**src/rtl/time_set_pkg.sv**
```systemverilog
// Shared constants for the time-of-day counter: mode encodings, field limits
// and the RUN/EDIT state encoding.
package time_set_pkg;

   // Field-select encodings carried on the mode input
   localparam logic [2:0] MODE_SEC  = 3'd1;
   localparam logic [2:0] MODE_MIN  = 3'd2;
   localparam logic [2:0] MODE_HRS  = 3'd3;
   localparam logic [2:0] MODE_ASEC = 3'd4;
   localparam logic [2:0] MODE_AMIN = 3'd5;
   localparam logic [2:0] MODE_AHRS = 3'd6;

   // Largest legal seconds / minutes value and their field width
   localparam int unsigned SEC_MAX = 59;
   localparam int unsigned MIN_MAX = 59;
   localparam int unsigned MS_W    = 6;

   typedef enum logic {
      StRun,
      StEdit
   } state_e;

endpackage

```
**src/rtl/mod_counter.sv**
```systemverilog
// Modulo-(MAX+1) counter with synchronous load; load wins over inc.
// carry_out flags the wrap so counters can be chained in one cycle.
module mod_counter #(
   parameter int unsigned MAX = 59,
   parameter int unsigned W   = 6
) (
   input  logic         clk,
   input  logic         reset,
   input  logic         inc,
   input  logic         load,
   input  logic [W-1:0] load_val,
   output logic [W-1:0] value,
   output logic         carry_out
);

   localparam logic [W-1:0] MaxV = W'(MAX);

   logic [W-1:0] value_q, value_d;

   // Next value: load, else wrap-or-increment, else hold
   always_comb begin
      value_d = value_q;
      if (load) begin
         value_d = load_val;
      end else if (inc) begin
         value_d = (value_q == MaxV) ? '0 : value_q + W'(1);
      end
   end

   // Counter register
   always_ff @(posedge clk or posedge reset) begin
      if (reset) begin
         value_q <= '0;
      end else begin
         value_q <= value_d;
      end
   end

   assign value     = value_q;
   assign carry_out = inc && (value_q == MaxV);

endmodule

```
**src/rtl/time_set_counter.sv**
```systemverilog
// Time-of-day counter with an edit/commit front end. In RUN the counters
// advance on tick; a rising switch copies them into staging registers that
// wr edits (clamped, with a one-cycle err pulse); a falling switch commits
// staging back into the counters.
// Optional alarm comparator enabled by defining TIME_SET_ALARM_EN.
module time_set_counter
   import time_set_pkg::*;
#(
   parameter int unsigned HOUR_MAX = 23,
   parameter int unsigned HR_W     = 5,
   parameter int unsigned VAL_W    = 6
) (
   input  logic             clk,
   input  logic             reset,
   input  logic             tick,
   input  logic [2:0]       mode,
   input  logic             switch,
   input  logic             wr,
   input  logic [VAL_W-1:0] val,
   output logic [HR_W-1:0]  hrs,
   output logic [5:0]       min,
   output logic [5:0]       sec,
   output logic             editing,
   output logic             err
`ifdef TIME_SET_ALARM_EN
   ,
   output logic             alarm_hit
`endif
);

   if (HOUR_MAX >= (32'd1 << HR_W)) begin : g_bad_hr_w
      $error("HOUR_MAX does not fit in HR_W bits");
   end
   if (VAL_W < 6) begin : g_bad_val_w
      $error("VAL_W must be at least 6");
   end

   localparam logic [VAL_W-1:0] SecLim = VAL_W'(SEC_MAX);
   localparam logic [VAL_W-1:0] MinLim = VAL_W'(MIN_MAX);
   localparam logic [VAL_W-1:0] HrsLim = VAL_W'(HOUR_MAX);

   state_e            state_q, state_d;
   logic              switch_q;
   logic              rise, fall, in_edit, inc_sec, commit;

   logic [5:0]        run_sec, run_min;
   logic [HR_W-1:0]   run_hrs;
   logic              sec_carry, min_carry, unused_hrs_carry;

   logic [5:0]        stg_sec_q, stg_sec_d, stg_min_q, stg_min_d;
   logic [HR_W-1:0]   stg_hrs_q, stg_hrs_d;

   logic              w_sec, w_min, w_hrs, any_wr, over;
   logic [VAL_W-1:0]  lim, val_c;
   logic              err_q, err_d;

   assign rise    = switch && !switch_q;
   assign fall    = !switch && switch_q;
   assign in_edit = (state_q == StEdit);
   // A tick coinciding with entry into EDIT is dropped
   assign inc_sec = tick && (state_q == StRun) && !rise;
   assign commit  = in_edit && fall;

`ifdef TIME_SET_ALARM_EN
   logic              w_asec, w_amin, w_ahrs;
   logic [5:0]        al_sec_q, al_min_q;
   logic [HR_W-1:0]   al_hrs_q;
   logic [5:0]        sec_nx, min_nx;
   logic [HR_W-1:0]   hrs_nx;
   logic              alarm_hit_q, alarm_hit_d;
`endif

   // Write decode and clamping against the full-width value
   always_comb begin
      w_sec = 1'b0;
      w_min = 1'b0;
      w_hrs = 1'b0;
`ifdef TIME_SET_ALARM_EN
      w_asec = 1'b0;
      w_amin = 1'b0;
      w_ahrs = 1'b0;
`endif
      lim = SecLim;
      if (in_edit && wr) begin
         case (mode)
            MODE_SEC:  begin w_sec = 1'b1; lim = SecLim; end
            MODE_MIN:  begin w_min = 1'b1; lim = MinLim; end
            MODE_HRS:  begin w_hrs = 1'b1; lim = HrsLim; end
`ifdef TIME_SET_ALARM_EN
            MODE_ASEC: begin w_asec = 1'b1; lim = SecLim; end
            MODE_AMIN: begin w_amin = 1'b1; lim = MinLim; end
            MODE_AHRS: begin w_ahrs = 1'b1; lim = HrsLim; end
`endif
            default:   ;
         endcase
      end
`ifdef TIME_SET_ALARM_EN
      any_wr = w_sec || w_min || w_hrs || w_asec || w_amin || w_ahrs;
`else
      any_wr = w_sec || w_min || w_hrs;
`endif
      over  = (val > lim);
      val_c = over ? lim : val;
      err_d = any_wr && over;
   end

   // Staging: snapshot on entry to EDIT, then field writes. Its next value is
   // also the commit value, so a wr in the commit cycle is merged.
   always_comb begin
      stg_sec_d = stg_sec_q;
      stg_min_d = stg_min_q;
      stg_hrs_d = stg_hrs_q;
      if ((state_q == StRun) && rise) begin
         stg_sec_d = run_sec;
         stg_min_d = run_min;
         stg_hrs_d = run_hrs;
      end
      if (w_sec) stg_sec_d = 6'(val_c);
      if (w_min) stg_min_d = 6'(val_c);
      if (w_hrs) stg_hrs_d = HR_W'(val_c);
   end

   // RUN/EDIT next-state
   always_comb begin
      state_d = state_q;
      unique case (state_q)
         StRun:   if (rise) state_d = StEdit;
         StEdit:  if (fall) state_d = StRun;
         default: state_d = StRun;
      endcase
   end

   // State, switch edge detector, staging and err registers
   always_ff @(posedge clk or posedge reset) begin
      if (reset) begin
         state_q   <= StRun;
         switch_q  <= 1'b0;
         stg_sec_q <= '0;
         stg_min_q <= '0;
         stg_hrs_q <= '0;
         err_q     <= 1'b0;
      end else begin
         state_q   <= state_d;
         switch_q  <= switch;
         stg_sec_q <= stg_sec_d;
         stg_min_q <= stg_min_d;
         stg_hrs_q <= stg_hrs_d;
         err_q     <= err_d;
      end
   end

   mod_counter #(
      .MAX (SEC_MAX),
      .W   (MS_W)
   ) u_sec (
      .clk       (clk),
      .reset     (reset),
      .inc       (inc_sec),
      .load      (commit),
      .load_val  (stg_sec_d),
      .value     (run_sec),
      .carry_out (sec_carry)
   );

   mod_counter #(
      .MAX (MIN_MAX),
      .W   (MS_W)
   ) u_min (
      .clk       (clk),
      .reset     (reset),
      .inc       (sec_carry),
      .load      (commit),
      .load_val  (stg_min_d),
      .value     (run_min),
      .carry_out (min_carry)
   );

   mod_counter #(
      .MAX (HOUR_MAX),
      .W   (HR_W)
   ) u_hrs (
      .clk       (clk),
      .reset     (reset),
      .inc       (min_carry),
      .load      (commit),
      .load_val  (stg_hrs_d),
      .value     (run_hrs),
      .carry_out (unused_hrs_carry)
   );

`ifdef TIME_SET_ALARM_EN
   // Time the counters will hold after this cycle's tick
   always_comb begin
      sec_nx = sec_carry ? 6'd0 : run_sec + 6'd1;
      min_nx = run_min;
      if (sec_carry) min_nx = min_carry ? 6'd0 : run_min + 6'd1;
      hrs_nx = run_hrs;
      if (min_carry) hrs_nx = (run_hrs == HR_W'(HOUR_MAX)) ? '0 : run_hrs + HR_W'(1);
      alarm_hit_d = inc_sec && (sec_nx == al_sec_q) && (min_nx == al_min_q) &&
                    (hrs_nx == al_hrs_q);
   end

   // Alarm time registers and hit pulse
   always_ff @(posedge clk or posedge reset) begin
      if (reset) begin
         al_sec_q    <= '0;
         al_min_q    <= '0;
         al_hrs_q    <= '0;
         alarm_hit_q <= 1'b0;
      end else begin
         if (w_asec) al_sec_q <= 6'(val_c);
         if (w_amin) al_min_q <= 6'(val_c);
         if (w_ahrs) al_hrs_q <= HR_W'(val_c);
         alarm_hit_q <= alarm_hit_d;
      end
   end

   assign alarm_hit = alarm_hit_q;
`endif

   assign editing = in_edit;
   assign err     = err_q;
   assign sec     = in_edit ? stg_sec_q : run_sec;
   assign min     = in_edit ? stg_min_q : run_min;
   assign hrs     = in_edit ? stg_hrs_q : run_hrs;

endmodule

```
**config.mk**
```make
export PLATFORM = asap7
export DESIGN_NAME = time_set_counter
export DESIGN_NICKNAME = d
export VERILOG_FILES = /design/src/rtl/time_set_pkg.sv /design/src/rtl/mod_counter.sv /design/src/rtl/time_set_counter.sv
export SDC_FILE = /design/constraint.sdc
export NUM_CORES = 1
export LEC_CHECK = 0
export ABC_CLOCK_PERIOD_IN_PS = 180
export BUFFER_PORTS_ARGS = -buffer_cell BUFx3_ASAP7_75t_R
export CORE_AREA = 1.5 1.5 13 13.2
export CORNER = BC
export CTS_CLUSTER_DIAMETER = 5
export CTS_CLUSTER_SIZE = 12
export DETAILED_ROUTE_END_ITERATION = 7
export DIE_AREA = 0 0 14.5 14.7
export SYNTH_ARGS = -nofsm -noshare
export SYNTH_HDL_FRONTEND = slang
export SYNTH_SLANG_ARGS = --single-unit
```
**constraint.sdc**
```tcl
# times in ps, capacitances in fF
create_clock -name clk -period 180 [get_ports clk]
set_clock_uncertainty 5 [all_clocks]
set_input_delay 27 -clock clk [delete_from_list [all_inputs] [get_ports clk]]
set_output_delay 27 -clock clk [all_outputs]
set_load 5 [all_outputs]
```
==> impl_metrics.ini, run 1 <==
[run_status]
status = complete, but fails checks
violations = negative setup slack

[clocking]
path_clk_slew_ps = 19
numClockSinks = 37
numCtsBuffers = 5
clockBufferDepth = 2
cts_max_level = 2
root_buffer = BUFx4
cts_tree = built
clk_latency_ps = 43

[synthesis]
synth_compound_gate_area_share = 0.286
yosysSeqAreaShare = 0.362
syn_avg_cell_area_um2 = 0.135
synth_simple_gate_area_frac = 0.261
yosys_warnings = 1
synth_comb_area_leader = compound AO/OA/AOI/OAI gates
synth_xor_area_frac = 0.0210
synthCells = 287
yosys_register_bits = 37
ys_types = 40
synth_fa_ha_area_frac = 0
syn_area_um2 = 38.8

[sta]
setup_viol = 51
period_needed_ps = 212
worstMarginPinSlew_ps = 92.0
maxSlewHeadroom = 0.712
fin_crit_sh = 1.18
rsz0062_at_grt = yes
hold_viol = 0
timing.fmax_mhz = 4730
layout_setup_ws_ps = -31.6
maxSlewViolCount = 0
timing.hold.ws_ps = 4.43

[power_and_ir_drop]
seqPwrFrac = 0.295
irDropWorstVdd_v = 0.00657
powerDensity_nw_per_um2 = 31400
p_int_w = 0.00109
switchingPower_w = 0.000644
leakage_nw = 33.0
power_switching_share = 0.370
pwr-share-clk = 0.150
pwr-share-comb = 0.555

[finish]
fillers = 642
antenna_cells = 0
synthToLayoutAreaGrowth_pct = 42.6
final_nets = 436
regArea_um2 = 14.0
final_cell_mix = BUFx3, DFFASRHQNx1, TIEHIx1, OA21x2, BUFx6f
postLayoutCellArea_um2 = 55.3
final_layout_size_suffix_gt1_frac = 0.492
multi_input_area_um2 = 23.7
final_common_cell = BUFx3

[critical_path]
cp_max_fo = 6
path_common_cell = BUFx6f
cp.arrival_ps = 180
start_kind = register
cp.required_ps = 148
critPathCaptureType = output port
criticalPathCategory = reg2out
max_stage_delay_ps = 44
slowest_stage = DFFASRHQNx1
crit_chain = BUFx3, INVx5, BUFx6f, NAND2x1, OA21x2, BUFx6f

[route]
wl_mm = 1.09
viasPerCell = 6.79
avgRoutedWirePerCell_um = 2.16
vias = 3442
first_pass_iters = 4
drc_errors = 0
drt_iter0_drc = 73
ant_nets = 0

[place]
hpwlAfterDp_um = 770
gp_congestion = 0.572
dpl_cell_area_um2 = 50.0
numPortBuffers = 32

[hold_path]
hp-class = in2async

[floorplan]
initial_utilization = 0.299
ioPinCount = 33
fp-row-count = 42
coreArea_um2 = 130
die_w_um = 14.5
dieArea_um2 = 213
die_y_um = 14.7

[global_route]
track_usage = 0.0630
grt_pass1_vias = 3133
grt_first_pass_wirelength_mm = 1.68
grt_max_degree = 38
grt_overflow = 0

[run]
cap_violations = 0
[power by group through the flow]
stage               sequential (W)  clock (W)  combinational [W]
finish                    0.000513   0.000261           0.000965
global route              0.000519   0.000274            0.00100
detailed placement        0.000514          0           0.000866
CTS                       0.000509   0.000265           0.000934
global placement          0.000513          0           0.000863
floorplan                 0.000523          0           0.000587
[per-stage QoR]
step	utilization	total power (W)	worst slack [ps]	TNS (ps)	std cells
floorplan	-	0.00111	-15.3	-84.6	323
global placement	0.385	0.00138	-9.51	-129	478
detailed placement	0.385	0.00138	-11.6	-144	478
CTS	0.415	0.00171	-30.0	-784	498
global route	0.426	0.00180	-36.3	-1330	507
finish	0.426	0.00174	-31.6	-1107	507
[cell type report]
class,count,share of cell area
multi-input cells,212,0.428
flip-flops and latches,37,0.253
repair buffers,109,0.208
well taps,84,0.0443
tie cells,37,0.0292
clock buffers,8,0.0198
inverters,20,0.0171
[per-layer routing]
| layer | GRT usage | up-vias | routed length [um] |
|---|---|---|---|
| M6 | 0 | 0 | 0 |
| M3 | 0.129 | 232 | 537 |
| M7 | 0 | - | 0 |
| M5 | 0.0168 | 0 | 30 |
| M1 | - | 1278 | - |
| M4 | 0.0161 | 28 | 107 |
| M2 | 0.144 | 1904 | 418 |
[worst max-delay path: cells and delay by family, from the launching register on]
family | cells | cell delay [ps]
AOI/OAI and AO/OA | 1 | 17
buffers and inverters | 4 | 61
DFF | 1 | 44
and+or+nand+nor | 1 | 10
[synth_stat cells]
| master | number | area [um2] |
|---|---|---|
| TIEHIx1 | 1 | 0.0437 |
| OR4x2 | 1 | 0.117 |
| AND2x4 | 1 | 0.146 |
| AOI211x1 | 7 | 1.22 |
| AND5x2 | 1 | 0.292 |
| AND4x1 | 8 | 0.816 |
| NAND2x1 | 28 | 2.45 |
| BUFx4f | 2 | 0.233 |
| OA22x2 | 1 | 0.146 |
| OAI21x1 | 2 | 0.233 |
| INVx1 | 19 | 0.831 |
| AO22x2 | 2 | 0.292 |
| AND5x1 | 3 | 0.350 |
| AO21x2 | 1 | 0.102 |
| AND3x1 | 10 | 0.875 |
| OR2x2 | 8 | 0.700 |
| XNOR2x1 | 1 | 0.175 |
| NOR3x1 | 2 | 0.321 |
| OR3x2 | 1 | 0.102 |
| INVx3 | 1 | 0.0729 |
| BUFx6f | 2 | 0.292 |
| OA33x2 | 1 | 0.146 |
| OR5x1 | 4 | 0.467 |
| OR4x1 | 4 | 0.408 |
| XNOR2x2 | 3 | 0.481 |
| BUFx3 | 7 | 0.612 |
| AND2x2 | 13 | 1.14 |
| AO221x1 | 3 | 0.437 |
| BUFx2 | 9 | 0.656 |
| XOR2x2 | 1 | 0.160 |
| OA211x2 | 8 | 0.933 |
| AO21x1 | 27 | 2.36 |
| OA21x2 | 29 | 2.96 |
| AOI21x1 | 9 | 1.05 |
| DFFASRHQNx1 | 37 | 14.0 |
| NOR2x1 | 9 | 0.787 |
| AO32x1 | 8 | 0.933 |
| NAND3x2 | 1 | 0.292 |
| OR3x1 | 10 | 0.875 |
| AO22x1 | 2 | 0.262 |
[final timing paths]
path	slack [ps]	startpoint	to	depth (start not counted)
worst max-delay path	-32	editing	min[0]	6
worst min-delay path	4	reset	stg_hrs_q[1]	3
worst max register to register	-30	editing	u_hrs.value[4]	8
worst min register to register	53	stg_hrs_q[3]	stg_hrs_q[3]	2
max in group asynchronous	140	reset	stg_min_q[3]	3
min in group clk	8	val[1]	stg_hrs_q[1]	3
[flip-flops by register name (all words and copies together), names as in the netlist]
signal,flops
editing,1
err,1
stg_hrs_q,5
stg_min_q,6
stg_sec_q,6
switch_q,1
u_hrs.value,5
u_min.value,6
u_sec.value,6
[cells by family after synthesis]
kind of cell	count (synthesis)
DFF	37
and+or+nand+nor	104
other	1
buffers and inverters	40
xor gates and xnor gates	5
AOI/OAI and AO/OA	100
[repair_timing]
action / CTS / global route
gates resized for setup: 44 / 15
setup buffers: 7 / 9
endpoints found under the hold margin: 1 / 0
hold buffers: 2 / 0
setup endpoints to repair: 42 / 49
cloned: 4 / 1
pin swaps: 13 / 16
(Power assumes the default switching activity.)
==> run 2: changes to the inputs <==
Settings changed: PLACE_DENSITY set to 0.52, SKIP_CTS_REPAIR_TIMING set to 1.
==> impl_metrics.ini, run 2 (same netlist as run 1, synthesis figures left out) <==
[clocking]
numCtsBuffers = 5
root_buffer = BUFx4
cts_tree = built
cts_max_level = 2
clockBufferDepth = 2
clk_latency_ps = 42
path_clk_slew_ps = 17
numClockSinks = 37

[floorplan]
ioPinCount = 33
dieArea_um2 = 213
die_w_um = 14.5
die_y_um = 14.7
initial_utilization = 0.299
fp-row-count = 42
coreArea_um2 = 130

[run_status]
status = complete, but fails checks
violations = negative setup slack

[run]
cap_violations = 0

[place]
hpwlAfterDp_um = 773
numPortBuffers = 32
gp_congestion = 0.559
dp.cells = 476

[power_and_ir_drop]
irDropWorstVdd_v = 0.00842
total_power_w = 0.00169
powerDensity_nw_per_um2 = 31200
leakage_nw = 31.7

[critical_path]
cp_max_fo = 5
cp.arrival_ps = 244
criticalPathCategory = reg2reg
critPathCaptureType = register
start_kind = register
cp.required_ps = 206

[sta]
hold_viol = 0
timing.hold.ws_ps = 4.12
rsz0062_at_grt = yes
timing.fmax_mhz = 4590
layout_setup_ws_ps = -37.8
setup_viol = 51
maxSlewHeadroom = 0.726
period_needed_ps = 218
worstMarginPinSlew_ps = 87.7
maxSlewViolCount = 0
fin_crit_sh = 1.21

[finish]
synthToLayoutAreaGrowth_pct = 39.8
antenna_cells = 0
fillers = 702
final_common_cell = BUFx3
stdcell_count = 504
final_nets = 433
multi_input_area_um2 = 23.1
final_cell_mix = BUFx3, DFFASRHQNx1, TIEHIx1, OA21x2, AO21x1
regArea_um2 = 14.0
final_core_util = 0.418
final_layout_size_suffix_gt1_frac = 0.479

[route]
drt_iter0_drc = 76
ant_nets = 0
vias = 3298
drc_errors = 0
wl_mm = 1.06
avgRoutedWirePerCell_um = 2.10
viasPerCell = 6.54
first_pass_iters = 2

[global_route]
grt_first_pass_wirelength_mm = 1.54
grt_max_degree = 38
grt_pass1_vias = 2916
grt_overflow = 0
track_usage = 0.0573

[hold_path]
hp-class = in2async
run 2: cell count changes in the layout (fill, tap and decap cells not counted), sizes merged:
cell,change
AND5,-1
BUF,-1
NAND3,-1
run 2: metrics by stage:
stage	area (um2)	TNS, ps	worst slack [ps]
after detailed placement	49.6	-234	-19.3
after CTS	50.7	-1052	-54.6
after floorplan	40.9	-84.6	-15.3
final	54.2	-1198	-37.8
after global routing	54.2	-1448	-41.7
after global placement	49.6	-224	-17.5
run 2: worst paths after layout:
check                      cells past startpoint              to          from  slack [ps]
max in group asynchronous                      3        switch_q         reset         144
min reg2reg                                    2    stg_hrs_q[3]  stg_hrs_q[3]          53
min                                            3    stg_hrs_q[1]         reset           4
max                                            8  u_min.value[3]       editing         -38
min in group clk                               3        switch_q        switch           7
max reg2reg                                    8  u_min.value[3]       editing         -38
run 2: layer usage:
| metal | routed length [um] | global-route usage | vias up |
|---|---|---|---|
| M7 | 0 | 0 | - |
| M2 | 432 | 0.133 | 1862 |
| M1 | - | - | 1266 |
| M5 | 31 | 0.0183 | 0 |
| M6 | 0 | 0 | 0 |
| M4 | 85 | 0.0132 | 21 |
| M3 | 508 | 0.114 | 149 |
run 2: critical path, cell delays in order, from the launching register on:
cell and delay, ps:
DFFASRHQNx1 50, BUFx3 19, BUFx6f 13, BUFx6f 12, OR5x1 41, BUFx3 21
NAND2x1 10, OA211x2 20, OA21x2 15
run 2: cell type report:
cell class	instances	share of cell area
Clock buffer	8	0.0202
Inverter	20	0.0175
Multi-Input combinational cell	210	0.426
Sequential cell	37	0.259
Tap cell	84	0.0452
Tie cell	37	0.0298
Timing Repair Buffer	108	0.202
run 2: report_power, final:
group	total (W)	switching (W)	internal, W
Combinational	0.000924	0.000434	0.000490
Sequential	0.000507	0.0000828	0.000424
Clock	0.000261	0.000108	0.000153
Total	0.00169	0.000624	0.00107
==> run 3: changes to the inputs <==
Settings changed: ABC_CLOCK_PERIOD_IN_PS 180 to unset, PLACE_DENSITY 0.52 to 0.53.
==> impl_metrics.ini, run 3 (same netlist as run 1, synthesis figures left out) <==
[route]
vias = 3409
wl_m4_um = 80
top_layer = M5
first_pass_iters = 3
viasPerCell = 6.72
wl_m2_um = 447
wl_m3_um = 520
drc_errors = 0
avgRoutedWirePerCell_um = 2.13
drt_iter0_drc = 91
wl_mm = 1.08
ant_nets = 0

[sta]
rsz0062_at_grt = yes
setup_viol = 48
fin_crit_sh = 1.19
period_needed_ps = 214
maxSlewHeadroom = 0.722
layout_setup_ws_ps = -33.7
hold_viol = 0
worstMarginPinSlew_ps = 89.1
timing.fmax_mhz = 4680
maxSlewViolCount = 0

[critical_path]
crit_chain = BUFx6f, INVx6, BUFx12f, BUFx12f, OA21x2, BUFx6f
max_stage_delay_ps = 47
slowest_stage = DFFASRHQNx1
critPathCaptureType = output port
start_kind = register
cp.required_ps = 148
cp_max_fo = 8
criticalPathCategory = reg2out
cp.arrival_ps = 182

[floorplan]
fp-row-count = 42
die_w_um = 14.5
coreArea_um2 = 130
dieArea_um2 = 213
die_y_um = 14.7
initial_utilization = 0.299
ioPinCount = 33

[finish]
fillers = 669
final_nets = 436
stdcell_count = 507
final_layout_size_suffix_gt1_frac = 0.478
final_cell_mix = BUFx3, DFFASRHQNx1, TIEHIx1, OA21x2, AO21x1
antenna_cells = 0
final_common_cell = BUFx3
postLayoutCellArea_um2 = 54.4
synthToLayoutAreaGrowth_pct = 40.1

[place]
numPortBuffers = 32
dpl_cell_area_um2 = 49.7
dp.cells = 476
gp_congestion = 0.566
hpwlAfterDp_um = 784

[run_status]
status = complete, but fails checks
violations = negative setup slack

[global_route]
grt_max_degree = 38
track_usage = 0.0569
grt_overflow = 0
grt_pass1_vias = 2928
grt_first_pass_wirelength_mm = 1.53

[clocking]
clockBufferDepth = 2
numCtsBuffers = 5
clk_latency_ps = 42
root_buffer = BUFx4
cts_max_level = 2
cts_tree = built
numClockSinks = 37
path_clk_slew_ps = 16

[run]
cap_violations = 0

[power_and_ir_drop]
powerDensity_nw_per_um2 = 30000
irDropWorstVdd_v = 0.00673
leakage_nw = 31.8

[hold_path]
hp-class = in2async
-- run 3: cell count changes in the layout (fill, tap and decap cells not counted), moves of 2 or more --
cell / delta
BUFx8: -2
BUFx6f: +2
BUFx3: +4
NAND2x1: +2
BUFx4f: -4
NAND2x2: -2
BUFx2: +2
-- run 3: path summary, 6_finish.rpt --
check | depth (start not counted) | endpoint | slack (ps) | startpoint
max | 6 | hrs[0] | -34 | editing
min | 3 | stg_hrs_q[1] | 5 | reset
max reg2reg | 7 | u_hrs.value[4] | -27 | editing
min reg2reg | 2 | stg_hrs_q[3] | 52 | stg_hrs_q[3]
max in group asynchronous | 3 | stg_sec_q[2] | 143 | reset
min in group clk | 3 | stg_hrs_q[1] | 9 | val[1]
-- run 3: per-layer routing --
| metal | track usage | vias to the layer above |
|---|---|---|
| M7 | 0 | - |
| M6 | 0 | 0 |
| M5 | 0.0173 | 0 |
| M4 | 0.0117 | 24 |
| M3 | 0.114 | 187 |
| M2 | 0.133 | 1922 |
| M1 | - | 1276 |
-- run 3: power by group --
part	internal, W	switching (W)	leakage, nW
registers	0.000424	0.0000787	4.39
logic	0.000499	0.000441	26.9
clock network	0.0000879	0.000102	0.511
total	0.00101	0.000622	31.8
-- run 3: final cells by class --
class,instances,area [um2],area share
Clock buffer,8,0.729,0.0134
Inverter,20,0.948,0.0174
Multi-Input combinational cell,211,23.2,0.428
Sequential cell,37,14.0,0.258
Tap cell,84,2.45,0.0451
Tie cell,37,1.62,0.0298
Timing Repair Buffer,110,11.3,0.209
-- run 3: worst max-delay path, delay by kind of cell (launching register included) --
kind,cells,cell delay [ps]
compound gates,1,17
buf+inv,5,71
flops,1,47
-- run 3: through the flow --
stage	setup WS (ps)	setup TNS [ps]	power [W]	hold WS [ps]	utilization
4_1_cts	-55.7	-1009	0.00156	-17.5	0.388
5_1_grt	-39.5	-1224	0.00169	6.27	0.419
6_report	-33.7	-1005	0.00163	4.66	0.419
3_3_place_gp	-16.2	-181	0.00136	28.4	0.383
3_5_place_dp	-18.0	-214	0.00137	28.4	0.383
2_1_floorplan	-15.3	-84.6	0.00111	12.0	-
